Note: the PDK is modified. The flow below ran on ASAP7 with modified .lib files, in which the cells' delays, pin capacitances and power were randomly rescaled. The results are therefore not those of the original ASAP7. The other PDK files (.lef, .gds, wire RC) are unchanged.

### src/rtl/onehot_pulse_decoder.sv
// onehot_pulse_decoder
//   Registered 2-to-4 decoder fed by a priority encoder's {A, V} pair.
//   An accepted request (req=1, V=1 while ready=1) drives Y[A] high for
//   PULSE_LEN cycles, then holds an idle gap of GAP_LEN cycles before the
//   next request can be taken. done pulses in the first cycle after Y drops.
//
//   Optional feature macro: ONEHOT_PULSE_DECODER_ERRCNT_EN
//     defined     -> err_cnt is a saturating count of requests taken with V=0
//     not defined -> err_cnt is tied to zero, no counter logic is built
//
//   Legal parameter ranges: PULSE_LEN 1..255, GAP_LEN 0..255, CNT_W >= 1.

module onehot_pulse_decoder #(
    parameter int PULSE_LEN = 4,
    parameter int GAP_LEN   = 1,
    parameter int CNT_W     = 8
) (
    input  logic             clk,
    input  logic             rst_n,
    input  logic [1:0]       A,
    input  logic             V,
    input  logic             req,
    output logic             ready,
    output logic [3:0]       Y,
    output logic             busy,
    output logic             done,
    output logic [CNT_W-1:0] err_cnt
);

    typedef enum logic [1:0] {
        ST_IDLE  = 2'b00,
        ST_PULSE = 2'b01,
        ST_GAP   = 2'b10
    } state_t;

    // Counter reload values. The gap reload is only meaningful when a gap
    // exists; with GAP_LEN=0 the GAP state is never entered.
    localparam logic [7:0] PULSE_LOAD = 8'(PULSE_LEN - 1);
    localparam bit         GAP_EN     = (GAP_LEN > 0);
    localparam logic [7:0] GAP_LOAD   = GAP_EN ? 8'(GAP_LEN - 1) : 8'd0;

    // Map an encoded index to its one-hot strobe; never produces multi-hot.
    function automatic logic [3:0] decode_idx(input logic [1:0] idx);
        logic [3:0] res;
        case (idx)
            2'd0:    res = 4'b0001;
            2'd1:    res = 4'b0010;
            2'd2:    res = 4'b0100;
            2'd3:    res = 4'b1000;
            default: res = 4'b0000;
        endcase
        return res;
    endfunction

    state_t     state_q, state_d;
    logic [7:0] cnt_q,   cnt_d;
    logic [3:0] y_q,     y_d;
    logic       ready_q, ready_d;
    logic       busy_q,  busy_d;
    logic       done_q,  done_d;
    logic       accept_s;
    logic       reject_s;

    // A request is only looked at in IDLE; anything arriving while busy is dropped.
    assign accept_s = (state_q == ST_IDLE) && req && V;
    assign reject_s = (state_q == ST_IDLE) && req && !V;

    // Next-state and next-output computation for the pulse/gap sequencer.
    always_comb begin
        state_d = state_q;
        cnt_d   = cnt_q;
        y_d     = y_q;
        ready_d = ready_q;
        busy_d  = busy_q;
        done_d  = 1'b0;
        case (state_q)
            ST_IDLE: begin
                y_d     = 4'b0000;
                ready_d = 1'b1;
                busy_d  = 1'b0;
                if (accept_s) begin
                    state_d = ST_PULSE;
                    cnt_d   = PULSE_LOAD;
                    y_d     = decode_idx(A);
                    ready_d = 1'b0;
                    busy_d  = 1'b1;
                end else begin
                    cnt_d   = 8'd0;
                end
            end
            ST_PULSE: begin
                if (cnt_q == 8'd0) begin
                    // Y drops on this edge, so done marks the following cycle
                    // whether or not a gap follows.
                    y_d    = 4'b0000;
                    done_d = 1'b1;
                    if (GAP_EN) begin
                        state_d = ST_GAP;
                        cnt_d   = GAP_LOAD;
                        ready_d = 1'b0;
                        busy_d  = 1'b1;
                    end else begin
                        state_d = ST_IDLE;
                        cnt_d   = 8'd0;
                        ready_d = 1'b1;
                        busy_d  = 1'b0;
                    end
                end else begin
                    cnt_d = cnt_q - 8'd1;
                end
            end
            ST_GAP: begin
                y_d = 4'b0000;
                if (cnt_q == 8'd0) begin
                    state_d = ST_IDLE;
                    ready_d = 1'b1;
                    busy_d  = 1'b0;
                end else begin
                    cnt_d = cnt_q - 8'd1;
                end
            end
            default: begin
                // Unreachable encoding: recover to a clean IDLE.
                state_d = ST_IDLE;
                cnt_d   = 8'd0;
                y_d     = 4'b0000;
                ready_d = 1'b1;
                busy_d  = 1'b0;
            end
        endcase
    end

    // Sequencer state and registered outputs, cleared asynchronously.
    always_ff @(posedge clk or negedge rst_n) begin
        if (!rst_n) begin
            state_q <= ST_IDLE;
            cnt_q   <= 8'd0;
            y_q     <= 4'b0000;
            ready_q <= 1'b1;
            busy_q  <= 1'b0;
            done_q  <= 1'b0;
        end else begin
            state_q <= state_d;
            cnt_q   <= cnt_d;
            y_q     <= y_d;
            ready_q <= ready_d;
            busy_q  <= busy_d;
            done_q  <= done_d;
        end
    end

    assign ready = ready_q;
    assign Y     = y_q;
    assign busy  = busy_q;
    assign done  = done_q;

`ifdef ONEHOT_PULSE_DECODER_ERRCNT_EN
    // Saturating increment: holds at all-ones instead of wrapping.
    function automatic logic [CNT_W-1:0] sat_inc(input logic [CNT_W-1:0] val);
        logic [CNT_W-1:0] res;
        if (&val) begin
            res = val;
        end else begin
            res = val + CNT_W'(1);
        end
        return res;
    endfunction

    logic [CNT_W-1:0] err_cnt_q, err_cnt_d;

    // Count requests seen in IDLE with V=0.
    always_comb begin
        err_cnt_d = err_cnt_q;
        if (reject_s) begin
            err_cnt_d = sat_inc(err_cnt_q);
        end else begin
            err_cnt_d = err_cnt_q;
        end
    end

    // Invalid-request counter register.
    always_ff @(posedge clk or negedge rst_n) begin
        if (!rst_n) begin
            err_cnt_q <= '0;
        end else begin
            err_cnt_q <= err_cnt_d;
        end
    end

    assign err_cnt = err_cnt_q;
`else
    // Port kept for interface stability; V=0 requests are simply dropped.
    logic unused_reject_s;
    assign unused_reject_s = reject_s;
    assign err_cnt         = '0;
`endif

endmodule

### config.mk
export PLATFORM = asap7
export DESIGN_NAME = onehot_pulse_decoder
export DESIGN_NICKNAME = d
export VERILOG_FILES = /design/src/rtl/onehot_pulse_decoder.sv
export SDC_FILE = /design/constraint.sdc
export NUM_CORES = 1
export LEC_CHECK = 0
export ABC_AREA = 1
export BUFFER_PORTS_ARGS = -buffer_cell BUFx2_ASAP7_75t_R
export CORE_MARGIN = 1
export CORE_UTILIZATION = 49
export CORNER = TC
export CTS_CLUSTER_DIAMETER = 30
export DETAILED_ROUTE_END_ITERATION = 10
export PLACE_DENSITY = 0.76
export SETUP_SLACK_MARGIN = 20.0
export SYNTH_ARGS = -nofsm -noshare
export SYNTH_HDL_FRONTEND = slang
export SYNTH_SLANG_ARGS = --single-unit
export TC_NLDM_LIB_FILES = /design/modified/asap7sc7p5t_AO_RVT_TT_nldm_211120.lib /design/modified/asap7sc7p5t_INVBUF_RVT_TT_nldm_220122.lib /design/modified/asap7sc7p5t_OA_RVT_TT_nldm_211120.lib /design/modified/asap7sc7p5t_SIMPLE_RVT_TT_nldm_211120.lib /design/modified/asap7sc7p5t_SEQ_RVT_TT_nldm_220123.lib
export TNS_END_PERCENT = 5
### constraint.sdc
# times in ps, capacitances in fF
create_clock -name clk -period 130 [get_ports clk]
set_input_delay 26 -clock clk [delete_from_list [all_inputs] [get_ports clk]]
set_output_delay 26 -clock clk [all_outputs]
set_load 0.5 [all_outputs]
### asap7_excerpts/config.mk
# Some lines of asap7/config.mk
# The design's config.mk overrides what is set with ?=.
export DONT_USE_CELLS          = *x1p*_ASAP7* *xp*_ASAP7*
export DONT_USE_CELLS          += SDF* ICG*
export IO_PLACER_H             ?= M4
export IO_PLACER_V             ?= M5
export PLACE_DENSITY ?= 0.60
export MIN_ROUTING_LAYER       ?= M2
export MIN_CLK_ROUTING_LAYER   ?= M4
export MAX_ROUTING_LAYER       ?= M7
### asap7_excerpts/tech.lef
# Some lines of asap7/lef/asap7_tech_1x_201209.lef
LAYER M1
  TYPE ROUTING ;
  DIRECTION VERTICAL ;
  PITCH 0.036 ;
  WIDTH 0.018 ;
END M1
LAYER M2
  TYPE ROUTING ;
  DIRECTION HORIZONTAL ;
  WIDTH 0.018 ;
  PITCH 0.045 0.036 ;
END M2
LAYER M3
  TYPE ROUTING ;
  DIRECTION VERTICAL ;
  PITCH 0.036 ;
  WIDTH 0.018 ;
END M3
LAYER M4
  TYPE ROUTING ;
  DIRECTION HORIZONTAL ;
  PITCH 0.048 ;
  WIDTH 0.024 ;
END M4
LAYER M5
  TYPE ROUTING ;
  DIRECTION VERTICAL ;
  PITCH 0.048 ;
  WIDTH 0.024 ;
END M5
LAYER M6
  TYPE ROUTING ;
  DIRECTION HORIZONTAL ;
  PITCH 0.064 ;
  WIDTH 0.032 ;
END M6
LAYER M7
  TYPE ROUTING ;
  DIRECTION VERTICAL ;
  PITCH 0.064 ;
  WIDTH 0.032 ;
  TYPE ROUTING ;
  DIRECTION VERTICAL ;
END M7
# Some lines of asap7/lef/asap7sc7p5t_28_R_1x_220121a.lef
SITE asap7sc7p5t
  CLASS CORE ;
  SIZE 0.054 BY 0.270 ;
END asap7sc7p5t
### asap7_excerpts/setRC.tcl
# Some lines of asap7/setRC.tcl
# kohm/um and fF/um, for estimates until the routed wires are extracted.
set_layer_rc -layer M2 -resistance 4.62311E-02 -capacitance 1.84542E-01
set_layer_rc -layer M3 -resistance 3.63251E-02 -capacitance 1.53955E-01
set_layer_rc -layer M4 -resistance 2.03083E-02 -capacitance 1.89434E-01
set_layer_rc -layer M5 -resistance 1.93005E-02 -capacitance 1.71593E-01
set_layer_rc -layer M6 -resistance 1.18619E-02 -capacitance 1.76146E-01
set_layer_rc -layer M7 -resistance 1.25311E-02 -capacitance 1.47030E-01
set_wire_rc -signal -resistance 3.23151E-02 -capacitance 1.73323E-01
set_wire_rc -clock -resistance 5.13971E-02 -capacitance 1.44549E-01
### asap7_excerpts/modified/cells.lib
/* Modified .lib (not the original ASAP7 values) */
/* Excerpt of the modified library that the flow read. Cells: for some kinds of gate, the type with
   the most instances after synthesis of run 1. It also covers part of the worst setup path after
   synthesis of run 1. Some of that path's arcs have their delay table, with only the index points
   near the path's slews and loads. Of an arc's conditions, only those that set its delay on the
   path are kept. Further tables are examples, with their first few index points only. All files
   have the units and conditions of the first. Other cells, attributes and tables are omitted. */
/* /design/modified/asap7sc7p5t_AO_RVT_TT_nldm_211120.lib (modified) */
library (asap7sc7p5t_AO_RVT_TT_nldm_211120) {
  delay_model : table_lookup;
  capacitive_load_unit (1,ff);
  leakage_power_unit : "1pW";
  time_unit : "1ps";
  voltage_unit : "1V";
  input_threshold_pct_fall : 50;
  input_threshold_pct_rise : 50;
  nom_voltage : 0.7;
  output_threshold_pct_fall : 50;
  output_threshold_pct_rise : 50;
  slew_lower_threshold_pct_fall : 10;
  slew_lower_threshold_pct_rise : 10;
  slew_upper_threshold_pct_fall : 90;
  slew_upper_threshold_pct_rise : 90;
  lu_table_template (delay_template_7x7_x1) {
    variable_1 : input_net_transition;
    variable_2 : total_output_net_capacitance;
  }
  cell (AO21x2_ASAP7_75t_R) {
    area : 0.10206;
    pin (Y) {
      direction : output;
      function : "(A1 * A2) + (B)";
      timing () {
        related_pin : "B";
        timing_sense : positive_unate;
        timing_type : combinational;
        when : "(!A1 * A2)";
        cell_fall (delay_template_7x7_x1) {
          index_1 ("5, 10");
          index_2 ("1.44, 2.88, 5.76");
          values ( \
            "17.7587, 20.1977, 24.2257", \
            "18.6406, 21.0787, 25.1054" \
          );
        }
      }
    }
    pin (A1) {
      direction : input;
      capacitance : 0.511832;
    }
    pin (A2) {
      direction : input;
      capacitance : 0.526056;
    }
    pin (B) {
      direction : input;
      capacitance : 0.52665;
    }
  }
  cell (AOI21x1_ASAP7_75t_R) {
    area : 0.11664;
    leakage_power () {
      value : 105.376;
    }
    pin (Y) {
      direction : output;
      function : "(!A1 * !B) + (!A2 * !B)";
    }
    pin (A1) {
      direction : input;
      capacitance : 1.02352;
    }
    pin (A2) {
      direction : input;
      capacitance : 0.886226;
    }
    pin (B) {
      direction : input;
      capacitance : 1.04362;
    }
  }
}
/* /design/modified/asap7sc7p5t_INVBUF_RVT_TT_nldm_220122.lib (modified) */
library (asap7sc7p5t_INVBUF_RVT_TT_nldm_211120) {
  lu_table_template (delay_template_7x7_x1) {
    variable_1 : input_net_transition;
    variable_2 : total_output_net_capacitance;
  }
  cell (BUFx2_ASAP7_75t_R) {
    area : 0.0729;
    leakage_power () {
      value : 94.1339;
    }
    pin (Y) {
      direction : output;
      function : "A";
      timing () {
        related_pin : "A";
        timing_sense : positive_unate;
        timing_type : combinational;
        cell_rise (delay_template_7x7_x1) {
          index_1 ("5, 10, 20");
          index_2 ("1.44, 2.88, 5.76");
          values ( \
            "8.56955, 10.2474, 13.2707", \
            "9.4691, 11.1116, 14.1905", \
            "11.1038, 12.7575, 15.7675" \
          );
        }
      }
    }
    pin (A) {
      direction : input;
      capacitance : 0.379338;
    }
  }
  cell (INVx1_ASAP7_75t_R) {
    area : 0.04374;
    leakage_power () {
      value : 21.9983;
    }
    pin (Y) {
      direction : output;
      function : "!A";
    }
    pin (A) {
      direction : input;
      capacitance : 0.582732;
    }
  }
  cell (INVx4_ASAP7_75t_R) {
    area : 0.08748;
    pin (Y) {
      direction : output;
      function : "!A";
      timing () {
        related_pin : "A";
        timing_sense : negative_unate;
        timing_type : combinational;
        cell_fall (delay_template_7x7_x1) {
          index_1 ("5, 10");
          index_2 ("2.88, 5.76");
          values ( \
            "4.79231, 6.78268", \
            "6.13677, 8.23963" \
          );
        }
      }
    }
    pin (A) {
      direction : input;
      capacitance : 2.19626;
    }
  }
}
/* /design/modified/asap7sc7p5t_OA_RVT_TT_nldm_211120.lib (modified) */
library (asap7sc7p5t_OA_RVT_TT_nldm_211120) {
  lu_table_template (delay_template_7x7_x1) {
    variable_1 : input_net_transition;
    variable_2 : total_output_net_capacitance;
  }
  power_lut_template (power_template_7x7_x1) {
    variable_1 : input_transition_time;
    variable_2 : total_output_net_capacitance;
  }
  cell (OAI21x1_ASAP7_75t_R) {
    area : 0.11664;
    leakage_power () {
      value : 89.6544;
    }
    pin (Y) {
      direction : output;
      function : "(!A1 * !A2) + (!B)";
      timing () {
        related_pin : "A1";
        timing_sense : negative_unate;
        timing_type : combinational;
        cell_rise (delay_template_7x7_x1) {
          index_1 ("5, 10");
          index_2 ("0.72, 1.44");
          values ( \
            "5.26912, 6.72251", \
            "6.04279, 7.51077" \
          );
        }
      }
      internal_power () {
        related_pin : "B";
        when : "(!A1 * A2)";
        rise_power (power_template_7x7_x1) {
          index_1 ("5, 10");
          index_2 ("0.72, 1.44");
          values ( \
            "0.363817, 0.367725", \
            "0.35322, 0.360297" \
          );
        }
      }
    }
    pin (A1) {
      direction : input;
      capacitance : 1.1124;
    }
    pin (A2) {
      direction : input;
      capacitance : 0.952497;
    }
    pin (B) {
      direction : input;
      capacitance : 1.25069;
    }
  }
}
/* /design/modified/asap7sc7p5t_SIMPLE_RVT_TT_nldm_211120.lib (modified) */
library (asap7sc7p5t_SIMPLE_RVT_TT_nldm_211120) {
  lu_table_template (delay_template_7x7_x1) {
    variable_1 : input_net_transition;
    variable_2 : total_output_net_capacitance;
  }
  power_lut_template (power_template_7x7_x1) {
    variable_1 : input_transition_time;
    variable_2 : total_output_net_capacitance;
  }
  cell (AND2x4_ASAP7_75t_R) {
    area : 0.1458;
    pin (Y) {
      direction : output;
      function : "(A * B)";
      timing () {
        related_pin : "B";
        timing_sense : positive_unate;
        timing_type : combinational;
        cell_rise (delay_template_7x7_x1) {
          index_1 ("5, 10, 20");
          index_2 ("2.88, 5.76");
          values ( \
            "9.3378, 11.1341", \
            "10.0894, 11.8796", \
            "11.6885, 13.4741" \
          );
        }
      }
    }
    pin (A) {
      direction : input;
      capacitance : 0.859169;
    }
    pin (B) {
      direction : input;
      capacitance : 0.82859;
    }
  }
  cell (AND3x1_ASAP7_75t_R) {
    area : 0.08748;
    leakage_power () {
      value : 65.494;
    }
    pin (Y) {
      direction : output;
      function : "(A * B * C)";
      internal_power () {
        related_pin : "C";
        rise_power (power_template_7x7_x1) {
          index_1 ("5, 10, 20");
          index_2 ("0.72, 1.44");
          values ( \
            "0.146148, 0.152523", \
            "0.141342, 0.147425", \
            "0.134257, 0.139776" \
          );
        }
      }
    }
    pin (A) {
      direction : input;
      capacitance : 0.495394;
    }
    pin (B) {
      direction : input;
      capacitance : 0.464533;
    }
    pin (C) {
      direction : input;
      capacitance : 0.463924;
    }
  }
  cell (NAND2x2_ASAP7_75t_R) {
    area : 0.1458;
    pin (Y) {
      direction : output;
      function : "(!A) + (!B)";
      timing () {
        related_pin : "B";
        timing_sense : negative_unate;
        timing_type : combinational;
        cell_rise (delay_template_7x7_x1) {
          index_1 ("5, 10, 20");
          index_2 ("1.44, 2.88");
          values ( \
            "7.01794, 9.54275", \
            "8.4419, 10.9435", \
            "11.0297, 13.8738" \
          );
        }
      }
    }
    pin (A) {
      direction : input;
      capacitance : 1.65296;
    }
    pin (B) {
      direction : input;
      capacitance : 1.75399;
    }
  }
  cell (NAND3x1_ASAP7_75t_R) {
    area : 0.16038;
    leakage_power () {
      value : 78.3806;
    }
    pin (Y) {
      direction : output;
      function : "(!A) + (!B) + (!C)";
    }
    pin (A) {
      direction : input;
      capacitance : 1.11248;
    }
    pin (B) {
      direction : input;
      capacitance : 1.08388;
    }
    pin (C) {
      direction : input;
      capacitance : 1.03888;
    }
  }
  cell (NOR2x1_ASAP7_75t_R) {
    area : 0.08748;
    leakage_power () {
      value : 49.2377;
    }
    pin (Y) {
      direction : output;
      function : "(!A * !B)";
      timing () {
        related_pin : "A";
        timing_sense : negative_unate;
        timing_type : combinational;
        cell_rise (delay_template_7x7_x1) {
          index_1 ("5, 10");
          index_2 ("0.72, 1.44, 2.88");
          values ( \
            "7.69181, 10.017, 14.5977", \
            "8.93795, 11.2815, 15.886" \
          );
        }
      }
    }
    pin (A) {
      direction : input;
      capacitance : 0.771047;
    }
    pin (B) {
      direction : input;
      capacitance : 0.783229;
    }
  }
  cell (TIEHIx1_ASAP7_75t_R) {
    area : 0.04374;
    leakage_power () {
      value : 0.640088;
    }
    pin (H) {
      direction : output;
      function : "1";
    }
  }
  cell (XNOR2x2_ASAP7_75t_R) {
    area : 0.16038;
    leakage_power () {
      value : 104.076;
    }
    pin (Y) {
      direction : output;
      function : "(A * B) + (!A * !B)";
      timing () {
        related_pin : "A";
        timing_sense : positive_unate;
        timing_type : combinational;
        when : "B";
        cell_rise (delay_template_7x7_x1) {
          index_1 ("5, 10");
          index_2 ("1.44, 2.88");
          values ( \
            "11.1721, 13.0575", \
            "11.7611, 13.6463" \
          );
        }
      }
    }
    pin (A) {
      direction : input;
      capacitance : 0.904569;
    }
    pin (B) {
      direction : input;
      capacitance : 0.874524;
    }
  }
}
/* /design/modified/asap7sc7p5t_SEQ_RVT_TT_nldm_220123.lib (modified) */
library (asap7sc7p5t_SEQ_RVT_TT_nldm_220123) {
  lu_table_template (delay_template_7x7) {
    variable_1 : input_net_transition;
    variable_2 : total_output_net_capacitance;
  }
  power_lut_template (passive_power_template_7x1) {
    variable_1 : input_transition_time;
  }
  cell (DFFASRHQNx1_ASAP7_75t_R) {
    area : 0.37908;
    leakage_power () {
      value : 144.278;
    }
    pin (QN) {
      direction : output;
      function : "IQN";
      timing () {
        related_pin : "CLK";
        timing_sense : non_unate;
        timing_type : rising_edge;
        cell_fall (delay_template_7x7) {
          index_1 ("5, 10, 20");
          index_2 ("1.44, 2.88, 5.76");
          values ( \
            "47.6691, 55.1172, 66.1291", \
            "49.0835, 56.5352, 67.5471", \
            "51.8379, 59.2911, 70.3049" \
          );
        }
      }
    }
    pin (CLK) {
      direction : input;
      capacitance : 0.347174;
      internal_power () {
        when : "(!D * !RESETN * !SETN * !QN)";
        rise_power (passive_power_template_7x1) {
          index_1 ("5, 10");
          values ( \
            "0.288375, 0.285237" \
          );
        }
      }
    }
    pin (D) {
      direction : input;
      capacitance : 0.421259;
    }
    pin (RESETN) {
      direction : input;
      capacitance : 0.554842;
    }
    pin (SETN) {
      direction : input;
      capacitance : 0.809588;
    }
    ff (IQN,IQNN) {
      clear : "!SETN";
      clocked_on : "CLK";
      next_state : "!D";
      preset : "!RESETN";
    }
  }
}
# results with the modified .lib
* Cells and area after synthesis of run 1, for the excerpt's cell types
** Cells by type
- DFFASRHQNx1 :: count 17, total area 6.444 um^2
- INVx1 :: count 17, total area 0.744 um^2
- OAI21x1 :: count 13, total area 1.516 um^2
- AND3x1 :: count 11, total area 0.962 um^2
- BUFx2 :: count 8, total area 0.583 um^2
- AND2x4 :: count 4, total area 0.583 um^2
- XNOR2x2 :: count 3, total area 0.481 um^2
- NAND3x1 :: count 2, total area 0.321 um^2
- AOI21x1 :: count 2, total area 0.233 um^2
- AO21x2 :: count 2, total area 0.204 um^2
- INVx4 :: count 2, total area 0.175 um^2
- NOR2x1 :: count 2, total area 0.175 um^2
- NAND2x2 :: count 1, total area 0.146 um^2
- TIEHIx1 :: count 1, total area 0.044 um^2
- other types (6) :: count 16, total area 1.502 um^2
- all cells :: count 101, total area 14.113 um^2

* Cell delays on the worst setup path before layout of run 1
No wires, ideal clock.
** Launch
- Kind :: reg-to-reg
- Launch clock arrival :: 0.0 ps
** Arcs
- DFFASRHQNx1 :: pins CLK to QN, transitions rise to fall, input slew 0.0 ps, output load 2.45 fF, cell delay 51.5 ps, output arrival 51.5 ps
- INVx3 :: pins A to Y, transitions fall to rise, input slew 28.8 ps, output load 1.94 fF, cell delay 10.2 ps, output arrival 61.7 ps
- AND2x4 :: pins B to Y, transitions rise to rise, input slew 11.3 ps, output load 5.53 fF, cell delay 11.9 ps, output arrival 73.7 ps
- INVx4 :: pins A to Y, transitions rise to fall, input slew 8.8 ps, output load 1.62 fF, cell delay 4.9 ps, output arrival 78.6 ps
- AO21x2 :: pins B to Y, transitions fall to fall, input slew 4.4 ps, output load 5.56 fF, cell delay 23.8 ps, output arrival 102.4 ps
- NAND2x2 :: pins B to Y, transitions fall to rise, input slew 17.3 ps, output load 0.42 fF, cell delay 8.4 ps, output arrival 110.8 ps
** End of the path
- Arrival time :: 110.8 ps
- Required time :: 114.0 ps
- Path slack :: 3.1 ps

# results with the modified .lib
==> flow_summary.json, run 1 <==
{
  "critPathMostFrequentCell": "AND2x4",
  "cts-htree-levels": 1,
  "io_pins": 21,
  "grt_max_degree": 18,
  "grt_pass1_vias": 900,
  "firstDrtPassIters": 2,
  "ant_nets": 0,
  "path_cells": "AND2x4 > AND2x4 > AO21x2 > NAND2x2",
  "max-cap-violations": 0,
  "place.gp.congestion": 0.4915,
  "power.density_mw_per_mm2": 61440,
  "worstHoldPathType": "in2async",
  "portBuffers": 12,
  "clk_pin_slew_ps": 13,
  "numCtsBuffers": 3,
  "drive_above_1_share": 0.3904,
  "final_nets": 153,
  "cp-end-kind": "flip-flop",
  "finalClockSkew_ps": 1.805,
  "relSlewSlack": 0.9022,
  "path_buf_inv": 0,
  "worstPathArrival_ps": 132,
  "core-area_um2": 27.15,
  "hold_slack_ps": 6.174,
  "grt_pass1_wl_um": 356,
  "area_growth_pct": 33.37,
  "die_area_um2": 54.26,
  "start_kind": "flip-flop",
  "crit_slowest_cell": "DFFASRHQNx1",
  "ys_warn_count": 1,
  "max-vdd-ir-drop_mv": 29.51,
  "cts_buffer_depth": 2,
  "p_leak_nw": 8.966,
  "finalSetupViolCount": 0,
  "vias_per_cell": 4.929,
  "postSynthAreaPerCell_um2": 0.1397,
  "wl_um": 215,
  "num_rows": 19,
  "drtIter0Drc": 6,
  "worstMarginPinSlew_ps": 31.28,
  "cts_tree": "done",
  "post-dp-hpwl_um": 171.8,
  "synth_cell_types": 20,
  "overflow": 0,
  "crit_fanout": 7,
  "status": "completed",
  "start_util": 0.5199,
  "max_stage_delay_ps": 52,
  "dieWidth_um": 7.366,
  "num_antenna_cells": 0,
  "fmax_ghz": 7.911,
  "synth_area_um2": 14.11,
  "num_vias": 907,
  "required_ps": 135,
  "design_area_um2": 18.82,
  "final_cell_mix": "DFFASRHQNx1 (17), TIEHIx1 (17), INVx1 (17), BUFx2 (16), BUFx6f (14)",
  "synth_cells": 101,
  "route.detailed.drc": 0,
  "critPathKind": "reg2reg",
  "grt_usage": 0.05303,
  "root_buffer": "BUFx2",
  "post-route-period-util": 0.9724,
  "die_h_um": 7.366,
  "synth_seq_cells": 17,
  "fin_crit_ps": 126.4,
  "cts.sinks": 17,
  "rsz0062_at_grt": "true",
  "p_total_mw": 1.156,
  "placement.cell_area_um2": 17.45,
  "ys_seq_area_frac": 0.4566,
  "clock_latency_ps": 20,
  "final-hold-violation-count": 0,
  "drv_slew": 0,
  "fin_setup_tns_ps": 0,
  "cp_top_family": "flip-flops",
  "post_drt_wl_per_cell_um": 1.168
}
-- through the flow --
stage          setup slack [ps]    util  cells
2_1_floorplan             3.142       -    124
3_5_place_dp             0.5827  0.6429    172
6_report                  3.589  0.6933    184
4_1_cts                  0.1130  0.6611    178
5_1_grt                  0.5060  0.6933    184
3_3_place_gp              2.804  0.6429    172
-- per-layer routing --
metal / GRT usage / wire length (um)
M3: 0.1004 / 104
M5: 0.03128 / 15
M4: 0.02174 / 19
M6: 0 / 0
M2: 0.1087 / 76
M7: 0 / 0
-- synth_stat cells --
library cell   n  area, um2
DFFASRHQNx1   17      6.444
INVx1         17     0.7436
OAI21x1       13      1.516
AND3x1        11     0.9623
AND2x2        10     0.8748
BUFx2          8     0.5832
AND2x4         4     0.5832
XNOR2x2        3     0.4811
AO21x2         2     0.2041
AOI21x1        2     0.2333
INVx4          2     0.1750
NAND3x1        2     0.3208
NOR2x1         2     0.1750
XOR2x2         2     0.3208
BUFx3          1    0.08748
INVx3          1    0.07290
NAND2x2        1     0.1458
OA21x2         1     0.1021
TIEHIx1        1    0.04374
TIELOx1        1    0.04374
-- worst paths after layout --
path	start	end	slack (ps)	depth (start not counted)
min reg2reg	Y[1]$_DFFE_PN0P_	Y[1]$_DFFE_PN0P_	41	1
min in group clk	A[0]	Y[3]$_DFFE_PN0P_	19	4
max in group asynchronous	rst_n	ready$_DFFE_PN1P_	101	2
min	rst_n	cnt_q[0]$_DFFE_PN0P_	6	2
max	cnt_q[1]$_DFFE_PN0P_	state_q[0]$_DFFE_PN0P_	4	4
max reg2reg	cnt_q[1]$_DFFE_PN0P_	state_q[0]$_DFFE_PN0P_	4	4
-- state kept, by name, summed over array words and instances, names as in the netlist --
| register | flops |
|---|---|
| busy | 1 |
| state_q | 2 |
| done | 1 |
| ready | 1 |
| cnt_q | 8 |
| Y | 4 |
-- power breakdown --
part           switching (mW)  leakage [nW]  internal [mW]
clock network          0.0392         0.163         0.0303
registers              0.0323          1.31          0.230
logic                   0.295          7.50          0.529
-- what timing repair did --
action | in CTS | in global routing
endpoints found under the hold margin | 9 | 0
pin swaps | 0 | 3
hold buffers | 1 | 0
setup endpoints to repair | 23 | 23
resized for setup | 0 | 0
setup buffers | 1 | 6
-- kinds of logic (layout without fill, tap and decap cells) --
| kind of cell | count (synthesis) | in the layout | share of synthesized area |
|---|---|---|---|
| AO/OA/AOI/OAI | 18 | 18 | 0.1457 |
| XOR/XNOR | 5 | 5 | 0.05682 |
| buffers and inverters | 29 | 51 | 0.1178 |
| flip-flops | 17 | 17 | 0.4566 |
| other | 2 | 25 | 0.006198 |
| AND/OR/NAND/NOR | 30 | 30 | 0.2169 |
-- final cells by class --
type,count,area [um2]
timing repair buffer,27,2.989
clock inverter,1,0.05832
multi-input combinational,53,5.919
sequential,17,6.444
clock buffer,3,0.2187
inverter,20,0.9914
fill,149,8.325
tie,25,1.094
tap,38,1.108
Power figures use the tool's default switching activity.
==> run 2, diff against run 1 <==
--- a/config.mk
+++ b/config.mk
@@ -6,13 +6,15 @@
 export NUM_CORES = 1
 export LEC_CHECK = 0
 export ABC_AREA = 1
-export BUFFER_PORTS_ARGS = -buffer_cell BUFx2_ASAP7_75t_R
+export ABC_CLOCK_PERIOD_IN_PS = 130
+export BUFFER_PORTS_ARGS = -buffer_cell BUFx4_ASAP7_75t_R
 export CORE_MARGIN = 1
 export CORE_UTILIZATION = 49
 export CORNER = TC
 export CTS_CLUSTER_DIAMETER = 30
 export DETAILED_ROUTE_END_ITERATION = 10
 export PLACE_DENSITY = 0.76
+export REMOVE_ABC_BUFFERS = 1
 export SETUP_SLACK_MARGIN = 20.0
 export SYNTH_ARGS = -nofsm -noshare
 export SYNTH_HDL_FRONTEND = slang
# results with the modified .lib
==> run 2 against run 1 <==
Effect of this change: clock power grew 1%; critical endpoint unchanged; register-to-register slack about the same; sequential share of layout area increased by 0.43 points; non-clock buffer count decreased by 4; largest cell class unchanged; global-route usage rose by 0.21 points.
==> flow_summary.json, run 2 (synthesized netlist as in run 1, its figures left out) <==
{
  "status": "completed",
  "placement.cell_area_um2": 17.80,
  "final.fill_count": 140,
  "numCtsBuffers": 3,
  "critPathKind": "reg2reg",
  "start_kind": "flip-flop",
  "regArea_um2": 6.444,
  "cp-end-kind": "flip-flop",
  "grt_pass1_vias": 948,
  "intPower_mw": 0.7375,
  "drive_above_1_share": 0.3732,
  "top_register": "cnt_q",
  "pwr-share-clk": 0.064,
  "drv_slew": 0,
  "r2r-start": "state_q[0]$_DFFE_PN0P_",
  "num_rows": 19,
  "route.detailed.drc": 0,
  "cts_buffer_depth": 2,
  "root_buffer": "BUFx2",
  "rr_endpoint": "state_q[0]$_DFFE_PN0P_",
  "p_total_mw": 1.100,
  "cts-htree-levels": 1,
  "max-vdd-ir-drop_mv": 24.66,
  "grt_pass1_wl_um": 367,
  "p_seq_frac": 0.239,
  "p_switching_mw": 0.3625,
  "design_area_um2": 18.59,
  "drt-m2-wl_um": 72,
  "area_growth_pct": 31.72,
  "core-area_um2": 27.15,
  "worstHoldPathType": "in2async",
  "dieWidth_um": 7.366,
  "clock_latency_ps": 20,
  "io_pins": 21,
  "post-dp-hpwl_um": 173,
  "multi_input_area_um2": 5.919,
  "post_drt_wl_per_cell_um": 1.183,
  "num_vias": 899,
  "power_frac_comb": 0.697,
  "grt_max_degree": 18,
  "clk_pin_slew_ps": 13,
  "relSlewSlack": 0.9142,
  "wl_um": 213,
  "required_ps": 137,
  "vias_per_cell": 4.994,
  "post-route-period-util": 0.9732,
  "power.density_mw_per_mm2": 59170,
  "place.gp.congestion": 0.4774,
  "critPathCapture": "state_q[0]$_DFFE_PN0P_",
  "dp_cells": 172,
  "cts.sinks": 17,
  "fin_crit_ps": 126.5,
  "firstDrtPassIters": 2,
  "swShare": 0.3296,
  "cts_tree": "done",
  "final_nets": 149,
  "wl_m4_um": 19,
  "crit_start": "state_q[0]$_DFFE_PN0P_",
  "p_leak_nw": 8.741,
  "die_area_um2": 54.26,
  "final-hold-violation-count": 0,
  "crit_fanout": 5,
  "worstMarginPinSlew_ps": 27.44,
  "grt_usage": 0.05517,
  "largest_reg_flops": 8,
  "fmax_ghz": 7.904,
  "overflow": 0,
  "start_util": 0.5199,
  "final_cells": 180,
  "die_h_um": 7.366,
  "num_antenna_cells": 0,
  "reg2reg_setup_slack_ps": 3,
  "max-cap-violations": 0,
  "finalClockSkew_ps": 1.244,
  "finalSetupViolCount": 0,
  "ant_nets": 0,
  "worstPathArrival_ps": 133,
  "hold_slack_ps": 5.444,
  "r2r_cells": 6,
  "portBuffers": 12,
  "final_cell_mix": "DFFASRHQNx1 (17), TIEHIx1 (17), INVx1 (17), OAI21x1 (13), BUFx4 (12)",
  "drtIter0Drc": 4,
  "m3_length_um": 107,
  "rsz0062_at_grt": "true",
  "post_cts_resized": 0
}
## run 2: changes by cell type in the layout (fill, tap and decap cells not counted), sizes merged
cell,before,now
BUF,30,26
## run 2: timing repair
action / 4_1_cts / 5_1_grt
setup buffers: 3 / 0
endpoints found under the setup margin: 22 / 23
pin swaps: 1 / 0
endpoints found under the hold margin: 17 / 0
hold buffers: 1 / 0
## run 2: area by class of cell
| cell class | count | area share |
|---|---|---|
| tie cells | 25 | 0.05882 |
| inverters | 20 | 0.05333 |
| well taps | 38 | 0.05961 |
| multi-input cells | 53 | 0.3184 |
| flip-flops and latches | 17 | 0.3467 |
| clock buffers | 3 | 0.01176 |
| clock inverters | 1 | 0.003137 |
| repair buffers | 23 | 0.1482 |
## run 2: power by group through the flow
stage	logic [mW]	registers [mW]	clock network, mW
global route	0.798	0.267	0.0753
finish	0.767	0.263	0.0703
CTS	0.767	0.263	0.0713
floorplan	0.555	0.274	0
global placement	0.712	0.267	0
detailed placement	0.719	0.269	0
## run 2: metal layers
layer  track usage  up-vias  part of all wire
M1               -      359                 -
M2          0.1061      487              0.34
M3          0.1125       38              0.50
M4         0.02576       15             0.089
M5         0.02634        0             0.056
M6               0        0                 0
M7               0        -                 0
## run 2: stage by stage
step,util,TNS [ps],setup slack (ps)
after floorplan,-,0,3.142
after global placement,0.6557,0,2.486
after detailed placement,0.6557,-0.8632,-0.8632
after CTS,0.6847,0,4.330
after global routing,0.6847,0,0.02497
final,0.6847,0,3.482
## run 2: critical path, cell delays in order (launching register included)
cell and delay [ps]:
DFFASRHQNx1 46, BUFx6f 10, INVx3 5, AND2x4 11, INVx4 5, AO21x2 24, NAND2x2 9
## run 2: worst min-delay path by stage
stage / start / to / slack (ps)
3_5_place_dp: rst_n / cnt_q[0]$_DFFE_PN0P_ / 22
5_1_grt: rst_n / cnt_q[0]$_DFFE_PN0P_ / 5
6_report: rst_n / cnt_q[0]$_DFFE_PN0P_ / 5
3_3_place_gp: rst_n / cnt_q[2]$_DFFE_PN0P_ / 22
4_1_cts: rst_n / cnt_q[0]$_DFFE_PN0P_ / 5
2_1_floorplan: rst_n / ready$_DFFE_PN1P_ / 4
==> run 3, diff against run 2 <==
--- a/config.mk
+++ b/config.mk
@@ -12,8 +12,10 @@
 export CORE_UTILIZATION = 49
 export CORNER = TC
 export CTS_CLUSTER_DIAMETER = 30
+export CTS_CLUSTER_SIZE = 24
 export DETAILED_ROUTE_END_ITERATION = 10
 export PLACE_DENSITY = 0.76
+export RECOVER_POWER = 50
 export REMOVE_ABC_BUFFERS = 1
 export SETUP_SLACK_MARGIN = 20.0
 export SYNTH_ARGS = -nofsm -noshare
# results with the modified .lib
==> run 3 against run 2 <==
Effect of this change: clock-buffer cell count did not move; wire length did not move; design area fell by 0.16%; fmax did not move; clock skew did not move; sequential power barely moved; sequential share of layout area rose by 0.055 points; cell count did not move; largest cell class unchanged.
==> flow_summary.json, run 3 (synthesized netlist as in run 1, its figures left out) <==
{
  "num_vias": 899,
  "die_h_um": 7.366,
  "fin_crit_ps": 126.5,
  "cp_top_family": "flip-flops",
  "grt_pass1_vias": 948,
  "start_util": 0.5199,
  "finalSetupViolCount": 0,
  "root_buffer": "BUFx2",
  "clock_latency_ps": 20,
  "firstDrtPassIters": 2,
  "io_pins": 21,
  "cts-htree-levels": 1,
  "wl_um": 213,
  "p_leak_nw": 8.705,
  "die_area_um2": 54.26,
  "cts_buffer_depth": 2,
  "num_antenna_cells": 0,
  "post_drt_wl_per_cell_um": 1.183,
  "post-dp-hpwl_um": 173,
  "max-vdd-ir-drop_mv": 24.66,
  "power.density_mw_per_mm2": 59250,
  "grt_usage": 0.05517,
  "ant_nets": 0,
  "final_nets": 149,
  "cts_tree": "done",
  "critPathKind": "reg2reg",
  "regArea_um2": 6.444,
  "final_cell_mix": "DFFASRHQNx1 (17), TIEHIx1 (17), INVx1 (17), OAI21x1 (13)",
  "crit_fanout": 5,
  "route.detailed.drc": 0,
  "overflow": 0,
  "final-hold-violation-count": 0,
  "drive_above_1_share": 0.3732,
  "crit_slowest_cell": "DFFASRHQNx1",
  "start_kind": "flip-flop",
  "p_total_mw": 1.100,
  "cts.sinks": 17,
  "status": "completed",
  "relSlewSlack": 0.9070,
  "grt_pass1_wl_um": 367,
  "drv_slew": 0,
  "worstPathArrival_ps": 133,
  "numCtsBuffers": 3,
  "core-area_um2": 27.15,
  "portBuffers": 12,
  "dieWidth_um": 7.366,
  "area_growth_pct": 31.51,
  "fin_setup_tns_ps": 0,
  "drtIter0Drc": 4,
  "final.fill_count": 141,
  "vias_per_cell": 4.994,
  "multi_input_area_um2": 5.919,
  "fmax_ghz": 7.904,
  "max-cap-violations": 0,
  "worstMarginPinSlew_ps": 29.76,
  "max_stage_delay_ps": 46,
  "place.gp.congestion": 0.4774,
  "post-route-period-util": 0.9732,
  "path_buf_inv": 3,
  "grt_max_degree": 18,
  "top_register": "cnt_q",
  "worstHoldPathType": "in2async",
  "num_rows": 19,
  "finalClockSkew_ps": 1.244,
  "post_cts_resized": 0,
  "required_ps": 137,
  "fin_util": 0.6837,
  "largest_reg_flops": 8,
  "cp-end-kind": "flip-flop",
  "rsz0062_at_grt": "true",
  "path_cells": "BUFx6f > INVx3 > AND2x4 > INVx4 > AO21x2 > NAND2x2",
  "clk_pin_slew_ps": 13
}
run 3: cell types whose count changed in the layout (fill, tap and decap cells not counted):
cell and delta:
BUFx2 +1, BUFx4 -1
run 3: layout make-up:
type,count,area share
clock buffers,3,0.01178
repair buffers,23,0.1469
flip-flops and latches,17,0.3472
clock inverters,1,0.003142
tie cells,25,0.05892
inverters,20,0.05342
multi-input cells,53,0.3189
well taps,38,0.05970
run 3: worst paths after layout:
check | startpoint | end | slack, ps | depth (start not counted)
min in group clk | A[0] | Y[1]$_DFFE_PN0P_ | 22 | 4
worst min-delay path | rst_n | cnt_q[0]$_DFFE_PN0P_ | 6 | 2
max in group asynchronous | rst_n | ready$_DFFE_PN1P_ | 102 | 2
worst max register to register | state_q[0]$_DFFE_PN0P_ | state_q[0]$_DFFE_PN0P_ | 3 | 6
worst min register to register | Y[1]$_DFFE_PN0P_ | Y[1]$_DFFE_PN0P_ | 41 | 1
worst max-delay path | state_q[0]$_DFFE_PN0P_ | state_q[0]$_DFFE_PN0P_ | 3 | 6
run 3: stage by stage:
stage	cell area, um2	hold slack [ps]	setup WS [ps]	instances
floorplan	14.45	4.133	3.142	115
global placement	17.80	21.99	2.486	172
detailed placement	17.80	22.04	-0.8632	172
CTS	18.59	5.403	4.330	180
global route	18.56	6.105	0.02497	180
finish	18.56	6.111	3.482	180
run 3: where the power goes:
| part | total, mW | switching (mW) | internal (mW) |
|---|---|---|---|
| Sequential | 0.263 | 0.0329 | 0.230 |
| Combinational | 0.766 | 0.290 | 0.477 |
| Clock | 0.0703 | 0.0400 | 0.0303 |
| Total | 1.10 | 0.363 | 0.737 |
run 3: worst register-to-register path, stage by stage (launching register included):
cell,delay [ps]
DFFASRHQNx1,46
BUFx6f,10
INVx3,6
AND2x4,11
INVx4,6
AO21x2,25
NAND2x2,11
run 3: what timing repair did:
item | 4_1_cts | 5_1_grt
endpoints found under the hold margin | 17 | 0
setup endpoints to repair | 22 | 23
cloned | 0 | 0
hold buffers | 1 | 0
pin swaps | 1 | 0
setup buffers | 3 | 0
run 3: layer usage:
metal / routed length (um) / share of wire / track usage / vias to the layer above
M1: - / - / - / 359
M2: 73 / 0.34 / 0.1061 / 487
M3: 107 / 0.50 / 0.1125 / 38
M4: 19 / 0.089 / 0.02576 / 15
M5: 12 / 0.056 / 0.02634 / 0
M6: 0 / 0 / 0 / 0
M7: 0 / 0 / 0 / -
